--- config.mk ---
export PLATFORM = asap7
export DESIGN_NAME = vector_mem_bridge_flat
export DESIGN_NICKNAME = d
export VERILOG_FILES = /design/src/rtl/vmem_pkg.sv /design/src/rtl/vector_mem_bridge_if.sv /design/src/rtl/vmem_beat_gather.sv /design/src/rtl/vector_mem_bridge.sv /design/src/flat_wrapper.sv
export SDC_FILE = /design/constraint.sdc
export NUM_CORES = 1
export LEC_CHECK = 0
export BUFFER_PORTS_ARGS = -buffer_cell BUFx3_ASAP7_75t_R
export CAP_MARGIN = 20
export CORE_ASPECT_RATIO = 0.7
export CORE_MARGIN = 1
export CORE_UTILIZATION = 50
export CORNER = TC
export DETAILED_ROUTE_END_ITERATION = 7
export GPL_ROUTABILITY_DRIVEN = 0
export GPL_TIMING_DRIVEN = 0
export MAX_ROUTING_LAYER = M5
export PLACE_DENSITY = 0.88
export SYNTH_ARGS = -nofsm -noshare
export SYNTH_HDL_FRONTEND = slang
export SYNTH_SLANG_ARGS = --single-unit
--- constraint.sdc ---
# times in ps, capacitances in fF
create_clock -name clk -period 240 [get_ports clk]
set_input_delay 48 -clock clk [delete_from_list [all_inputs] [get_ports clk]]
set_output_delay 48 -clock clk [all_outputs]
set_load 10 [all_outputs]
--- src/rtl/vmem_pkg.sv ---
// vmem_pkg: shared widths, FSM states and beat addressing for the vector memory bridge
package vmem_pkg;
    localparam int ADDR_W     = 32;
    localparam int LANES      = 16;
    localparam int LANE_W     = 8;
    localparam int BUS_W      = 32;
    localparam int VEC_W      = LANES * LANE_W;
    localparam int BEATS      = VEC_W / BUS_W;
    localparam int BEAT_IDX_W = $clog2(BEATS);

    typedef enum logic [2:0] {IDLE, WRITE, READ, DRAIN, DONE} vmem_state_t;

    // Word address of beat k; the base's byte offset is dropped and the sum wraps modulo 2^ADDR_W
    function automatic logic [ADDR_W-1:0] beat_addr(input logic [ADDR_W-1:0] base, input logic [BEAT_IDX_W-1:0] k);
        return (base & ~ADDR_W'(3)) + {{(ADDR_W-BEAT_IDX_W-2){1'b0}}, k, 2'b00};
    endfunction
endpackage

--- src/rtl/vector_mem_bridge_if.sv ---
// vector_mem_bridge_if: vector request/response and 32-bit RAM bus of the bridge
//   master: vector pipeline + RAM side; slave: the bridge
//   req_valid/req_ready/req_we/req_addr/data_b  request handshake and store data
//   q_b/done/busy/align_err                     load result, completion, stall, misalignment
//   mem_addr/mem_wdata/mem_we/mem_re/mem_rdata  RAM word port
interface vector_mem_bridge_if;
    import vmem_pkg::*;
    logic              req_valid, req_ready, req_we;
    logic [ADDR_W-1:0] req_addr, mem_addr;
    logic [VEC_W-1:0]  data_b, q_b;
    logic              done, busy, align_err, mem_we, mem_re;
    logic [BUS_W-1:0]  mem_wdata, mem_rdata;
    modport master (output req_valid, req_we, req_addr, data_b, mem_rdata,
                    input req_ready, q_b, done, busy, align_err, mem_addr, mem_wdata, mem_we, mem_re);
    modport slave  (input req_valid, req_we, req_addr, data_b, mem_rdata,
                    output req_ready, q_b, done, busy, align_err, mem_addr, mem_wdata, mem_we, mem_re);
endinterface

--- src/rtl/vmem_beat_gather.sv ---
// vmem_beat_gather: collects returning RAM words into a load vector and strobes commit on the last beat
//   clk, reset (sync, active-low), re: read strobe issued to the RAM, rdata: RAM read data
//   commit: last beat present this cycle, commit_data: complete vector to load into q_b
module vmem_beat_gather
    import vmem_pkg::*;
#(
    parameter int MEM_LAT = 1
) (
    input  logic             clk,
    input  logic             reset,
    input  logic             re,
    input  logic [BUS_W-1:0] rdata,
    output logic             commit,
    output logic [VEC_W-1:0] commit_data
);
    logic [MEM_LAT-1:0]          pipe;
    logic [BEAT_IDX_W-1:0]       ret_cnt;
    logic [VEC_W-BUS_W-1:0]      stage;
    logic                        rd_valid;

    // re delayed by MEM_LAT marks the cycles in which rdata is meaningful
    assign rd_valid    = pipe[MEM_LAT-1];
    assign commit      = rd_valid && ret_cnt == BEAT_IDX_W'(BEATS - 1);
    // Earlier beats shift down so beat 0 lands in the low word; the final beat bypasses the stage
    assign commit_data = {rdata, stage};

    always_ff @(posedge clk) begin
        if (!reset) begin
            pipe    <= '0;
            ret_cnt <= '0;
            stage   <= '0;
        end else begin
            pipe <= MEM_LAT'({pipe, re});
            if (rd_valid) begin
                stage   <= {rdata, stage[VEC_W-BUS_W-1:BUS_W]};
                ret_cnt <= ret_cnt + 1'b1;
            end
        end
    end
endmodule

--- src/rtl/vector_mem_bridge.sv ---
// vector_mem_bridge: splits 128-bit vector stores into 4 RAM words and gathers 4 RAM words into a load vector
//   clk, reset (sync, active-low), bus: vector_mem_bridge_if.slave
//   VMEM_ALIGN_CHECK_EN: reject bases with req_addr[3:0]!=0 via done+align_err; otherwise the base is forced 16-byte aligned
module vector_mem_bridge
    import vmem_pkg::*;
#(
    parameter int MEM_LAT = 1
) (
    input  logic                clk,
    input  logic                reset,
    vector_mem_bridge_if.slave  bus
);
    vmem_state_t           state, state_n;
    logic [BEAT_IDX_W-1:0] iss_cnt;
    logic [ADDR_W-1:0]     base_r, base_in;
    logic [VEC_W-1:0]      data_r, q_r, commit_data;
    logic                  accept, mis, commit, issuing;

    assign accept  = bus.req_valid && state == IDLE;
    assign issuing = state == WRITE || state == READ;

`ifdef VMEM_ALIGN_CHECK_EN
    logic err_r;
    assign mis           = |bus.req_addr[3:0];
    assign base_in       = bus.req_addr;
    assign bus.align_err = state == DONE && err_r;
    always_ff @(posedge clk) begin
        if (!reset) err_r <= 1'b0;
        else if (accept) err_r <= mis;
    end
`else
    assign mis           = 1'b0;
    assign base_in       = bus.req_addr & ~ADDR_W'(4'hF);
    assign bus.align_err = 1'b0;
`endif

    vmem_beat_gather #(.MEM_LAT(MEM_LAT)) u_gather (
        .clk         (clk),
        .reset       (reset),
        .re          (bus.mem_re),
        .rdata       (bus.mem_rdata),
        .commit      (commit),
        .commit_data (commit_data)
    );

    always_comb begin
        state_n = state;
        case (state)
            IDLE:    state_n = !accept ? IDLE : mis ? DONE : bus.req_we ? WRITE : READ;
            WRITE:   state_n = iss_cnt == BEAT_IDX_W'(BEATS - 1) ? DONE : WRITE;
            READ:    state_n = iss_cnt == BEAT_IDX_W'(BEATS - 1) ? DRAIN : READ;
            DRAIN:   state_n = commit ? DONE : DRAIN;
            default: state_n = IDLE;
        endcase
    end

    always_ff @(posedge clk) begin
        if (!reset) begin
            state   <= IDLE;
            iss_cnt <= '0;
            base_r  <= '0;
            data_r  <= '0;
            q_r     <= '0;
        end else begin
            state   <= state_n;
            iss_cnt <= issuing ? iss_cnt + 1'b1 : '0;
            if (accept) begin
                base_r <= base_in;
                data_r <= bus.data_b;
            end
            if (commit) q_r <= commit_data;
        end
    end

    assign bus.req_ready = state == IDLE;
    assign bus.busy      = state != IDLE;
    assign bus.done      = state == DONE;
    assign bus.q_b       = q_r;
    assign bus.mem_we    = state == WRITE;
    assign bus.mem_re    = state == READ;
    assign bus.mem_addr  = issuing ? beat_addr(base_r, iss_cnt) : '0;
    assign bus.mem_wdata = state == WRITE ? data_r[BUS_W*iss_cnt +: BUS_W] : '0;
endmodule
--- src/flat_wrapper.sv ---
// flat-port wrapper written by rule: the top's interface ports become plain ports
module vector_mem_bridge_flat import vmem_pkg::*;
#(
    parameter int MEM_LAT = 1
)
  (clk, reset, bus_req_valid, bus_req_we, bus_req_addr, bus_data_b, bus_mem_rdata, bus_req_ready, bus_q_b, bus_done, bus_busy, bus_align_err, bus_mem_addr, bus_mem_wdata, bus_mem_we, bus_mem_re);
  vector_mem_bridge_if bus_i ();
  input  logic clk;
  input  logic reset;
  input wire logic [$bits(bus_i.req_valid)-1:0] bus_req_valid;
  input wire logic [$bits(bus_i.req_we)-1:0] bus_req_we;
  input wire logic [$bits(bus_i.req_addr)-1:0] bus_req_addr;
  input wire logic [$bits(bus_i.data_b)-1:0] bus_data_b;
  input wire logic [$bits(bus_i.mem_rdata)-1:0] bus_mem_rdata;
  output wire logic [$bits(bus_i.req_ready)-1:0] bus_req_ready;
  output wire logic [$bits(bus_i.q_b)-1:0] bus_q_b;
  output wire logic [$bits(bus_i.done)-1:0] bus_done;
  output wire logic [$bits(bus_i.busy)-1:0] bus_busy;
  output wire logic [$bits(bus_i.align_err)-1:0] bus_align_err;
  output wire logic [$bits(bus_i.mem_addr)-1:0] bus_mem_addr;
  output wire logic [$bits(bus_i.mem_wdata)-1:0] bus_mem_wdata;
  output wire logic [$bits(bus_i.mem_we)-1:0] bus_mem_we;
  output wire logic [$bits(bus_i.mem_re)-1:0] bus_mem_re;
  assign bus_i.req_valid = bus_req_valid;
  assign bus_i.req_we = bus_req_we;
  assign bus_i.req_addr = bus_req_addr;
  assign bus_i.data_b = bus_data_b;
  assign bus_i.mem_rdata = bus_mem_rdata;
  assign bus_req_ready = bus_i.req_ready;
  assign bus_q_b = bus_i.q_b;
  assign bus_done = bus_i.done;
  assign bus_busy = bus_i.busy;
  assign bus_align_err = bus_i.align_err;
  assign bus_mem_addr = bus_i.mem_addr;
  assign bus_mem_wdata = bus_i.mem_wdata;
  assign bus_mem_we = bus_i.mem_we;
  assign bus_mem_re = bus_i.mem_re;
  vector_mem_bridge #(.MEM_LAT(MEM_LAT)) u_core (.clk(clk), .reset(reset), .bus(bus_i));
endmodule
# --- Word-level counts from Yosys, hierarchy flattened ---
# Index checks and enable logic that the tools add are counted.
# Widths: inputs -> output; s select.
op_classes:
  add_sub_neg: 3
  eq_ne: 6
  shifts: 1
  n_mux: 8
  reduce_logical: 6
ops:
  columns: ["cell", "n"]
  rows:
  - ["$shiftx 128x8->32", 1]
  - ["$mux 32", 2]
  - ["$add 32x4->32", 1]
  - ["$pmux 3 s4", 1]
  - ["$mux 3", 3]
  - ["$eq 3x2->1 const B", 2]
  - ["$add 2x1->2 const B", 2]
  - ["$eq 2x2->1 const B", 2]
  - ["$eq 3x1->1 const B", 1]
  - ["$eq 3x3->1 const B", 1]
  - ["$logic_not 3->1", 1]
  - ["$reduce_bool 3->1", 1]
  - ["$logic_and 1x1->1", 2]
  - ["$mux 2", 1]
  - ["$reduce_and 2->1", 1]
  - ["$logic_or 1x1->1", 1]
  - ["$mux 1", 1]
totals:
  reg_bits: 388
  inputBits: 196
  output_inout_bits: 198
  elab_cells: 32

# --- Depth between registers and ports, before layout ---
# Gate-level depths: netlist (run 1).
depth:
  depth_word: 4
  ltp_mapped: 7
  mapped_depth_nobuf: 4

# --- Cells and area by module ---
# Synthesis (run 1) repeated with hierarchy kept, for this count alone.
unflattened:
  hier_cells: 1956
  area_unflattened_um2: 248.458
by_module_without_submodules:
  columns: ["module", "instances", "cells_per_inst", "area_each_um2", "seq_area_each_um2"]
  rows:
  - ["vector_mem_bridge", 1, 1498, 188.957, 84.272]
  - ["vmem_beat_gather", 1, 458, 59.501, 28.868]

# --- Least setup slack after synthesis (run 1) ---
# OpenSTA, ideal clock, no wires.
synth_timing:
  kind: "reg-to-output"
  from: "register u_core.state[0]"
  to: "output bus_mem_wdata[10]"
  t_arrival_ps: 236.9
  required_ps: 192.0
  path_slack_ps: -44.9
  stages_incl_launch_ff: 5
  path_buffers: 1
  path_cell_list: "DFFHQNx1 INVx1 AND3x1 BUFx2 OA21x2"
synth_via:
  elab_chain_len: 2
synth_rtl:
  columns: ["element", "line_no", "source"]
  rows:
  - ["start: declaration", "vector_mem_bridge.sv:13", "vmem_state_t state, state_n;"]
  - ["start signal: assignment", "vector_mem_bridge.sv:65", "state <= state_n;"]
  - ["$eq 3x1->1", null, null]
  - ["via bus_mem_we", "flat_wrapper.sv:22", "output wire logic [$bits(bus_i.mem_we)-1:0] bus_mem_we;"]
  - ["$mux 32", "vector_mem_bridge.sv:82", "assign bus.mem_wdata = state == WRITE ? data_r[BUS_W*iss_cnt +: BUS_W] : '0;"]
  - ["end: declaration", "flat_wrapper.sv:21", "output wire logic [$bits(bus_i.mem_wdata)-1:0] bus_mem_wdata;"]
# The timed path passes the listed nets, and every way through them passes these cells.

# --- Worst setup path after layout (run 1) ---
layout_timing:
  from: "register u_core.state[1]"
  to: "output bus_mem_wdata[29]"
layout_via:
  elab_chain_len: 2
layout_rtl:
  columns: ["element", "line_no"]
  rows:
  - ["$eq 3x1->1", "vector_mem_bridge.sv:82"]
  - ["$mux 32", "vector_mem_bridge.sv:82"]
# Every way passes these cells.

==> out/results.ini, run 1 <==
[layout]
insertedDiodeCount=0
nets=2671
area_growth_pct=39.7
final.fill_count=1743
final_area_sq_um=332
post-route-util_pct=70.6
drive_gt1_share_pct=64.6

[placement]
place_hpwl_um=4910
portBuffers=385
placed_area_sq_um=280
post-place-ws_ps=-41.8

[sta]
worst_slack_ps=-126
fin_skew_ps=12.2
fin_crit_sh_pct=153
max_slew_margin_pct=81.1
max_slew.worst_pin.slew_ps=60.5
drv_slew=0
rsz0062_at_grt=true
setup_violations=228
finalHoldViolCount=0
period_needed_ps=366
fmax_mhz=2730
whs_ps=2.27

[cts]
clock_sinks=388
clockRootBuffer=BUFx8
clk_latency_ps=93
cts_buffers=20
cts_buffer_depth=3
path_clk_slew_ps=22
htree_levels=1
cts_tree=built

[logic_synthesis]
syn_inst=1792
syn-cell-area_sq_um=238
ys_seq_area_share_pct=47.6
yosysTopAreaCell=DFFHQNx1
synth.distinct_cells=22
synth.top_cell.area_share_pct=47.6
ys_warn_count=1
synth_area_leaders=DFFHQNx1, OA211x2, NAND2x1, INVx1, BUFx2
synth-seq-cells=388
avgSynthCellArea_sq_um=0.133

[floorplan]
die_y_um=20.2
dieArea_sq_um=568
initial_core_util_pct=50.5
pin_count=394
core_area_sq_um=471
die_w_um=28.1
rows=67

[hold_path]
hold_path_class=in -> reg

[setup_path]
startpoint_type=flip-flop
max_stage_delay_ps=71
required_ps=192
crit_arrival_ps=318
worst_setup_path_end_kind=primary output
worstPathCellList=BUFx3, AND3x4, BUFx6f, OA21x2, BUFx4f
cp_slowest_cell=DFFHQNx1
worstSetupPathType=reg -> out
crit_fanout=10

[route]
route.vias.total=20600
dr.pass1.iters=6
vias_per_cell=7.76
drc=0
drt-wirelength-per-cell_um=2.82
wl_um=7480
final_antenna_net_count=0
drt-initial-drc-count=535

[global_route]
grt_pass1_wl_um=10500
grt-ovfl-total=0
grt_usage_pct=19.0
grt_pass1_vias=18700
grt_max_degree=27

[job]
max_cap_viol_count=0

[outcome]
violations=negative setup slack
outcome=finished, violations left

[power_and_ir_drop]
power.leakage_nw=384
p_per_area_mw_per_mm2=14200
vdd_drop_max_mv=7.69

## Yosys cell counts
master / n
OA211x2: 446
DFFHQNx1: 388
NAND2x1: 350
INVx1: 263
BUFx2: 132
OR2x2: 96
OA21x2: 32
NOR2x1: 30
BUFx3: 13
BUFx6f: 10
AND3x1: 9
BUFx12f: 5
AND2x2: 3
AO21x1: 3
XOR2x2: 3
AND4x1: 2
OR3x1: 2
NAND2x2: 1
NOR3x1: 1
OAI21x1: 1
OR4x1: 1
TIELOx1: 1
## flip-flops by register name, indices dropped and copies added (netlist names)
| signal | flops |
|---|---|
| u_core.iss_cnt | 2 |
| u_core.base_r | 28 |
| u_core.bus.q_b | 128 |
| u_core.data_r | 128 |
| u_core.u_gather.pipe | 1 |
| u_core.u_gather.ret_cnt | 2 |
| u_core.state | 3 |
| u_core.u_gather.stage | 96 |
## timing repair
item	4_1_cts	5_1_grt
gates resized for setup	394	280
cloned	19	5
hold endpoints to repair	124	18
hold buffers	182	18
setup endpoints to repair	430	469
setup buffers	28	32
pin swaps	34	36
## layer usage
metal | wire, um | track usage (%)
M2 | 2430 | 32.6
M3 | 3450 | 28.6
M4 | 1080 | 4.70
M5 | 521 | 5.46
M6 | 0 | -
M7 | 0 | -
## report_power, final
part / switching [W] / internal, W / total (W)
Sequential: 0.000107 / 0.00209 / 0.00219
Combinational: 0.000528 / 0.000595 / 0.00112
Clock: 0.000676 / 0.000724 / 0.00140
## cell usage in the layout (no fill, tap or decap), types with 5 or more instances in the layout
master,instances
NOR2x2,29
BUFx3,243
INVx2,97
BUFx6f,181
OA21x2,32
INVx1,164
BUFx12f,49
BUFx10,5
INVx3,5
OA211x2,446
OR2x2,96
DFFHQNx1,387
BUFx2,293
NAND2x1,309
BUFx16f,18
NAND2x2,42
BUFx4f,55
AND3x1,7
## final cells by class
class | instances | area, sq um | area share [%]
tie | 3 | 0.131 | 0.0395
timing repair buffer | 663 | 70.8 | 21.3
clock inverter | 6 | 0.714 | 0.215
sequential | 388 | 113 | 34.0
clock buffer | 30 | 8.12 | 2.44
buffer | 156 | 17.5 | 5.27
inverter | 263 | 13.0 | 3.91
multi-input combinational | 980 | 104 | 31.3
tap | 168 | 4.90 | 1.47
## final timing paths
check / start / endpoint / slack, ps / cells past startpoint
hold reg to reg: u_core.data_r[49] / u_core.data_r[49] / 76 / 2
setup reg to reg: u_core.state[0] / u_core.data_r[101] / -76 / 9
hold / removal: bus_data_b[89] / u_core.data_r[89] / 2 / 3
setup / recovery: u_core.state[1] / bus_mem_wdata[29] / -126 / 5
## worst max-delay path, delay by kind of cell (launching register included)
| family | cells | cell delay [ps] |
|---|---|---|
| flip-flops | 1 | 71 |
| buffers and inverters | 3 | 83 |
| AO/OA/AOI/OAI | 1 | 27 |
| AND/OR/NAND/NOR | 1 | 37 |
## cell families (layout without fill, tap and decap cells)
family                    after synthesis  in the layout  share of synthesized area, %
AOI/OAI and AO/OA                     482            482                          23.4
xor gates and xnor gates                3              3                         0.202
buffers and inverters                 423           1118                          10.5
DFF                                   388            388                          47.6
other                                   1              3                        0.0184
and+or+nand+nor                       495            495                          18.3
## per-stage QoR
step                total power, W  std cells  TNS (ps)
finish                     0.00472       2657    -17590
detailed placement         0.00310       2347     -9245
CTS                        0.00464       2610    -17037
floorplan                  0.00290       1794     -1792
global route               0.00479       2657    -19037
global placement           0.00308       2347     -8421
Power figures use the tool's default switching activity.
==> run 2, diff against run 1 <==
- PLACE_DENSITY: 0.88 -> 0.82
==> run 2 against run 1 <==
The flow finishes with violations (negative hold slack, negative setup slack); non-clock buffer count fell by 25; routed wire length fell by 3.6%; via count fell by 2.8%; first-iteration DRC count rose by 10%; die area did not move; utilization rose by 0.17 points; count of clock-buffer cells in the layout did not move; clock skew fell by 2.8 ps; cell count fell by 0.94%.
==> out/results.ini, run 2 (same netlist as run 1, synthesis figures left out) <==
[floorplan]
die_y_um=20.2  ; unchanged
initial_core_util_pct=50.5  ; unchanged
die_w_um=28.1  ; unchanged
pin_count=394  ; unchanged
core_area_sq_um=471  ; unchanged
dieArea_sq_um=568  ; unchanged
rows=67  ; unchanged

[route]
route.vias.total=20000  ; was 20.6k
drt-wirelength-per-cell_um=2.74  ; was 2.82 um
drt-initial-drc-count=591  ; was 535
final_antenna_net_count=0  ; unchanged
dr.pass1.iters=4  ; was 6
wl_um=7220  ; was 7480 um
route.m3.wl_um=3320  ; was 3450 um
drc=0  ; unchanged
wl_m4_um=938  ; was 1080 um
drt-m2-wl_um=2530  ; was 2430 um
vias_per_cell=7.61  ; was 7.76
highest_layer=M5  ; unchanged

[sta]
finalHoldViolCount=2  ; was 0
drv_slew=0  ; unchanged
max_slew.worst_pin.slew_ps=62.5  ; was 60.5 ps
fin_tns_setup_ps=-20512  ; was -17,590 ps
period_needed_ps=364  ; was 366 ps
worst_slack_ps=-124  ; was -126 ps
whs_ps=-0.721  ; was 2.27 ps
max_slew_margin_pct=80.5  ; was 81.1%
fmax_mhz=2740  ; was 2730 MHz
rsz0062_at_grt=true  ; unchanged
fin_skew_ps=9.40  ; was 12.2 ps
fin_crit_sh_pct=152  ; was 153%
setup_violations=225  ; was 228

[placement]
place_hpwl_um=4900  ; was 4910 um
portBuffers=385  ; unchanged
placed_area_sq_um=280  ; unchanged

[layout]
final_area_sq_um=333  ; was 332 sq um
final_common_cell=OA211x2  ; unchanged
insertedDiodeCount=0  ; unchanged
nets=2646  ; was 2,671
area_growth_pct=40.1  ; was 39.7%
final.fill_count=1968  ; was 1,743
drive_gt1_share_pct=64.0  ; was 64.6%
most-common-layout-cells=OA211x2, DFFHQNx1, NAND2x1, BUFx2, BUFx3  ; unchanged

[cts]
clock_sinks=388  ; unchanged
htree_levels=1  ; unchanged
cts_buffer_depth=3  ; unchanged
clk_latency_ps=92  ; was 93 ps
cts_buffers=20  ; unchanged
cts_tree=built  ; unchanged
path_clk_slew_ps=28  ; was 22 ps
clockRootBuffer=BUFx8  ; unchanged

[setup_path]
startpoint_type=flip-flop  ; unchanged
crit_fanout=10  ; unchanged
worstSetupPathType=reg -> out  ; unchanged
crit_arrival_ps=316  ; was 318 ps
worst_setup_path_end_kind=primary output  ; unchanged
required_ps=192  ; about the same
r2r_setup_slack_ps=-97  ; was -76 ps

[power_and_ir_drop]
power.leakage_nw=388  ; was 384 nW
p_per_area_mw_per_mm2=14200  ; about the same
vdd_drop_max_mv=6.56  ; was 7.69 mV

[global_route]
grt_usage_pct=18.1  ; was 19.0%
grt_pass1_vias=17900  ; was 18.7k
grt_max_degree=28  ; was 27
grt-ovfl-total=0  ; unchanged
grt_pass1_wl_um=10000  ; was 10,500 um

[outcome]
violations=negative hold slack, negative setup slack  ; was negative setup slack
outcome=finished, violations left  ; unchanged

[job]
max_cap_viol_count=0  ; unchanged

[hold_path]
hold_path_class=in -> reg  ; unchanged

[run 2: path summary, 6_finish.rpt]
path,start,endpoint,cells after the start
max,u_core.iss_cnt[0],bus_mem_wdata[24],6
min,bus_data_b[82],u_core.data_r[82],3
min reg2reg,u_core.data_r[120],u_core.data_r[120],2
max reg2reg,u_core.state[1],u_core.base_r[25],11
[run 2: per-layer routing]
metal,vias to the layer above,track usage (%)
M1,7222,-
M7,-,-
M2,10500,32.9
M6,0,-
M5,0,4.01
M3,1859,27.0
M4,415,4.12
[run 2: critical path, stage by stage (launching register included)]
cell and delay, ps:
DFFHQNx1 55, BUFx6f 26, BUFx3 36, NAND2x1 14
OA211x2 36, OA21x2 26, BUFx4f 26
[run 2: where the power goes]
group	internal (W)	switching (W)
combinational	0.000632	0.000536
clock	0.000672	0.000687
sequential	0.00208	0.000108
[run 2: layout make-up]
class                      instances  area, sq um  area share [%]
tap                              168         4.90            1.47
inverter                         263         12.8            3.85
clock inverter                     6         1.06           0.319
multi-input combinational        980          105            31.4
buffer                           156         18.3            5.48
sequential                       388          113            34.0
clock buffer                      30         7.57            2.27
tie                                3        0.131          0.0394
timing repair buffer             638         70.7            21.2
[run 2: timing repair]
action                                  in CTS  in global routing
endpoints found under the hold margin      124                 31
resized for setup                          406                316
setup buffers                               31                 28
hold buffers                               139                 31
gates cloned                                24                  6
pin swaps                                   47                 25
endpoints found under the setup margin     420                469
[run 2: metrics by stage]
step | utilization (%) | instances | total power [W] | worst slack, ps
2_1_floorplan | - | 1794 | 0.00290 | -12.8
3_3_place_gp | 59.4 | 2347 | 0.00309 | -36.0
3_5_place_dp | 59.4 | 2347 | 0.00310 | -39.1
4_1_cts | 68.0 | 2575 | 0.00462 | -122
5_1_grt | 70.8 | 2632 | 0.00480 | -135
6_report | 70.8 | 2632 | 0.00472 | -124
==> run 3, diff against run 2 <==
- ABC_AREA: default -> 0
- GPL_ROUTABILITY_DRIVEN: 0 -> 1
- PLACE_DENSITY: 0.82 -> 0.79
- clock period: 240 -> 440 ps (I/O delays scaled with it)
==> run 3 against run 2 <==
The flow now finishes without violations; total power down 49%; cell count fell by 9.5%; via count down 10%; largest power group unchanged.
==> out/results.ini, run 3 (same netlist as run 1, synthesis figures left out) <==
[placement]
portBuffers=385  ; unchanged
finalWeightedCongestion=0.683
place_hpwl_um=4860  ; was 4900 um
placed_area_sq_um=277  ; was 280 sq um
post-place-ws_ps=87.6  ; was -39.1 ps

[hold_path]
hp-start=bus_req_addr[24]  ; was bus_data_b[82]
hold_path_class=in -> reg  ; unchanged
holdPathEnd=u_core.base_r[24]  ; was u_core.data_r[82]
hold_depth=2  ; was 3

[route]
drc=0  ; unchanged
dr.pass1.iters=4  ; unchanged
drt-wirelength-per-cell_um=2.54  ; was 2.74 um
final_antenna_net_count=0  ; unchanged
route.vias.total=18000  ; was 20.0k
wl_um=6060  ; was 7220 um
vias_per_cell=7.57  ; was 7.61
drt-initial-drc-count=499  ; was 591

[floorplan]
die_w_um=28.1  ; unchanged
core_area_sq_um=471  ; unchanged
pin_count=394  ; unchanged
initial_core_util_pct=50.5  ; unchanged
dieArea_sq_um=568  ; unchanged
die_y_um=20.2  ; unchanged
rows=67  ; unchanged

[power_and_ir_drop]
p_int_w=0.00175  ; was 0.00339 W
power.leakage_nw=295  ; was 388 nW
combinationalPowerShare_pct=18.7  ; was 24.7%
pwr-share-seq_pct=49.7  ; was 46.5%
vdd_drop_max_mv=3.48  ; was 6.56 mV
p_per_area_mw_per_mm2=8370  ; was 14,200 mW/mm^2
power_frac_clock_pct=31.6  ; was 28.8%
p_sw_w=0.000639  ; was 0.00133 W
switching_share_pct=26.8  ; was 28.2%

[sta]
period_needed_ps=430
drv_slew=0  ; unchanged
setup_violations=0  ; was 225
fin_tns_setup_ps=0  ; was -20,512 ps
whs_ps=21.6  ; was -0.721 ps
max_slew.worst_pin.slew_ps=65.8  ; was 62.5 ps
rsz0062_at_grt=false  ; was true
fin_crit_sh_pct=97.7
fmax_mhz=2330
worst_slack_ps=10.3  ; was -124 ps
fin_skew_ps=11.7  ; was 9.40 ps
max_slew_margin_pct=79.4  ; was 80.5%
finalHoldViolCount=0  ; was 2

[layout]
nets=2397  ; was 2,646
post-route-util_pct=60.6  ; was 70.8%
area_growth_pct=19.9  ; was 40.1%
final.fill_count=2371  ; was 1,968
final_area_sq_um=285  ; was 333 sq um
insertedDiodeCount=0  ; unchanged
most-common-layout-cells=OA211x2, BUFx3, DFFHQNx1, NAND2x1, INVx1  ; was OA211x2, DFFHQNx1, NAND2x1, BUFx2, BUFx3
drive_gt1_share_pct=52.5  ; was 64.0%
final_common_cell=OA211x2  ; unchanged

[setup_path]
required_ps=352  ; was 192 ps
r2r_end=u_core.data_r[11]  ; was u_core.base_r[25]
max_stage_delay_ps=50  ; was 55 ps
worstSetupPathType=reg -> out  ; unchanged
critPathTopFamily=buffers and inverters  ; unchanged
crit_fanout=10  ; unchanged
crit_arrival_ps=342  ; was 316 ps
worstPathCellList=BUFx2, BUFx6f, BUFx6f, NAND2x1, OA211x2, OA21x2, BUFx3  ; was BUFx6f, BUFx3, NAND2x1, OA211x2, OA21x2, BUFx4f
r2r_setup_slack_ps=153  ; was -97 ps
rr_worst_depth=7  ; was 11
timing.rr.start=u_core.state[0]  ; was u_core.state[1]
crit_path_frequent_cell=BUFx6f
cp_slowest_cell=DFFHQNx1  ; unchanged
worstPathBufferInverterCount=4  ; was 3
worst_setup_path_end_kind=primary output  ; unchanged
startpoint_type=flip-flop  ; unchanged

[cts]
cts_buffer_depth=3  ; unchanged
clock_sinks=388  ; unchanged
clk_latency_ps=92  ; about the same
htree_levels=1  ; unchanged
cts_buffers=20  ; unchanged
postCtsSetupBuffers=0  ; was 31
path_clk_slew_ps=22  ; was 28 ps
hold_buffers=0  ; was 139
cts_resized=5  ; was 406
clockRootBuffer=BUFx8  ; unchanged
cts_tree=built  ; unchanged

[global_route]
grt-ovfl-total=0  ; unchanged
grt_usage_pct=16.0  ; was 18.1%
grt_pass1_vias=16200  ; was 17.9k
grt_pass1_wl_um=8990  ; was 10,000 um
grt_max_degree=27  ; was 28

[job]
max_cap_viol_count=0  ; unchanged

[outcome]
outcome=complete, no violations  ; was finished, violations left

[run 3: power groups by stage]
stage	Clock, W	Sequential (W)	Combinational, W
after floorplan	0	0.00122	0.000339
after global placement	0	0.00122	0.000435
after detailed placement	0	0.00123	0.000439
after CTS	0.000754	0.00119	0.000442
after global routing	0.000782	0.00119	0.000462
final	0.000754	0.00119	0.000445
[run 3: layer usage]
layer / routed length [um] / global-route usage (%)
M4: 733 / 3.81
M3: 2590 / 22.3
M5: 325 / 3.37
M7: 0 / -
M6: 0 / -
M2: 2410 / 31.1
[run 3: per-stage QoR]
step	cells	power, W
CTS	2382	0.00239
finish	2382	0.00239
global placement	2347	0.00166
floorplan	1794	0.00156
global route	2382	0.00243
detailed placement	2347	0.00167
[run 3: cell type report]
class	count	area, sq um	share of cell area [%]
inverters	263	11.5	4.04
plain buffers	160	13.7	4.80
clock buffers	30	8.15	2.86
tie cells	3	0.131	0.0460
clock inverters	5	0.365	0.128
flip-flops and latches	388	113	39.7
well taps	168	4.90	1.72
multi-input cells	980	99.6	34.9
repair buffers	385	33.7	11.8
[run 3: worst max path at each step]
stage / start / to / depth (start not counted)
after detailed placement: u_core.iss_cnt[0] / bus_mem_wdata[3] / 7
after CTS: u_core.iss_cnt[0] / bus_mem_wdata[3] / 7
after global placement: u_core.iss_cnt[0] / bus_mem_wdata[3] / 7
after floorplan: u_core.state[0] / bus_mem_wdata[10] / 4
after global routing: u_core.iss_cnt[0] / bus_mem_wdata[3] / 7
final: u_core.iss_cnt[0] / bus_mem_wdata[3] / 7
[run 3: worst reg2reg max path: cells and delay by family (launching register included)]
kind,cells,stage delay (ps)
compound gates,1,34
buf+inv,4,113
flops,1,73
simple gates,2,52
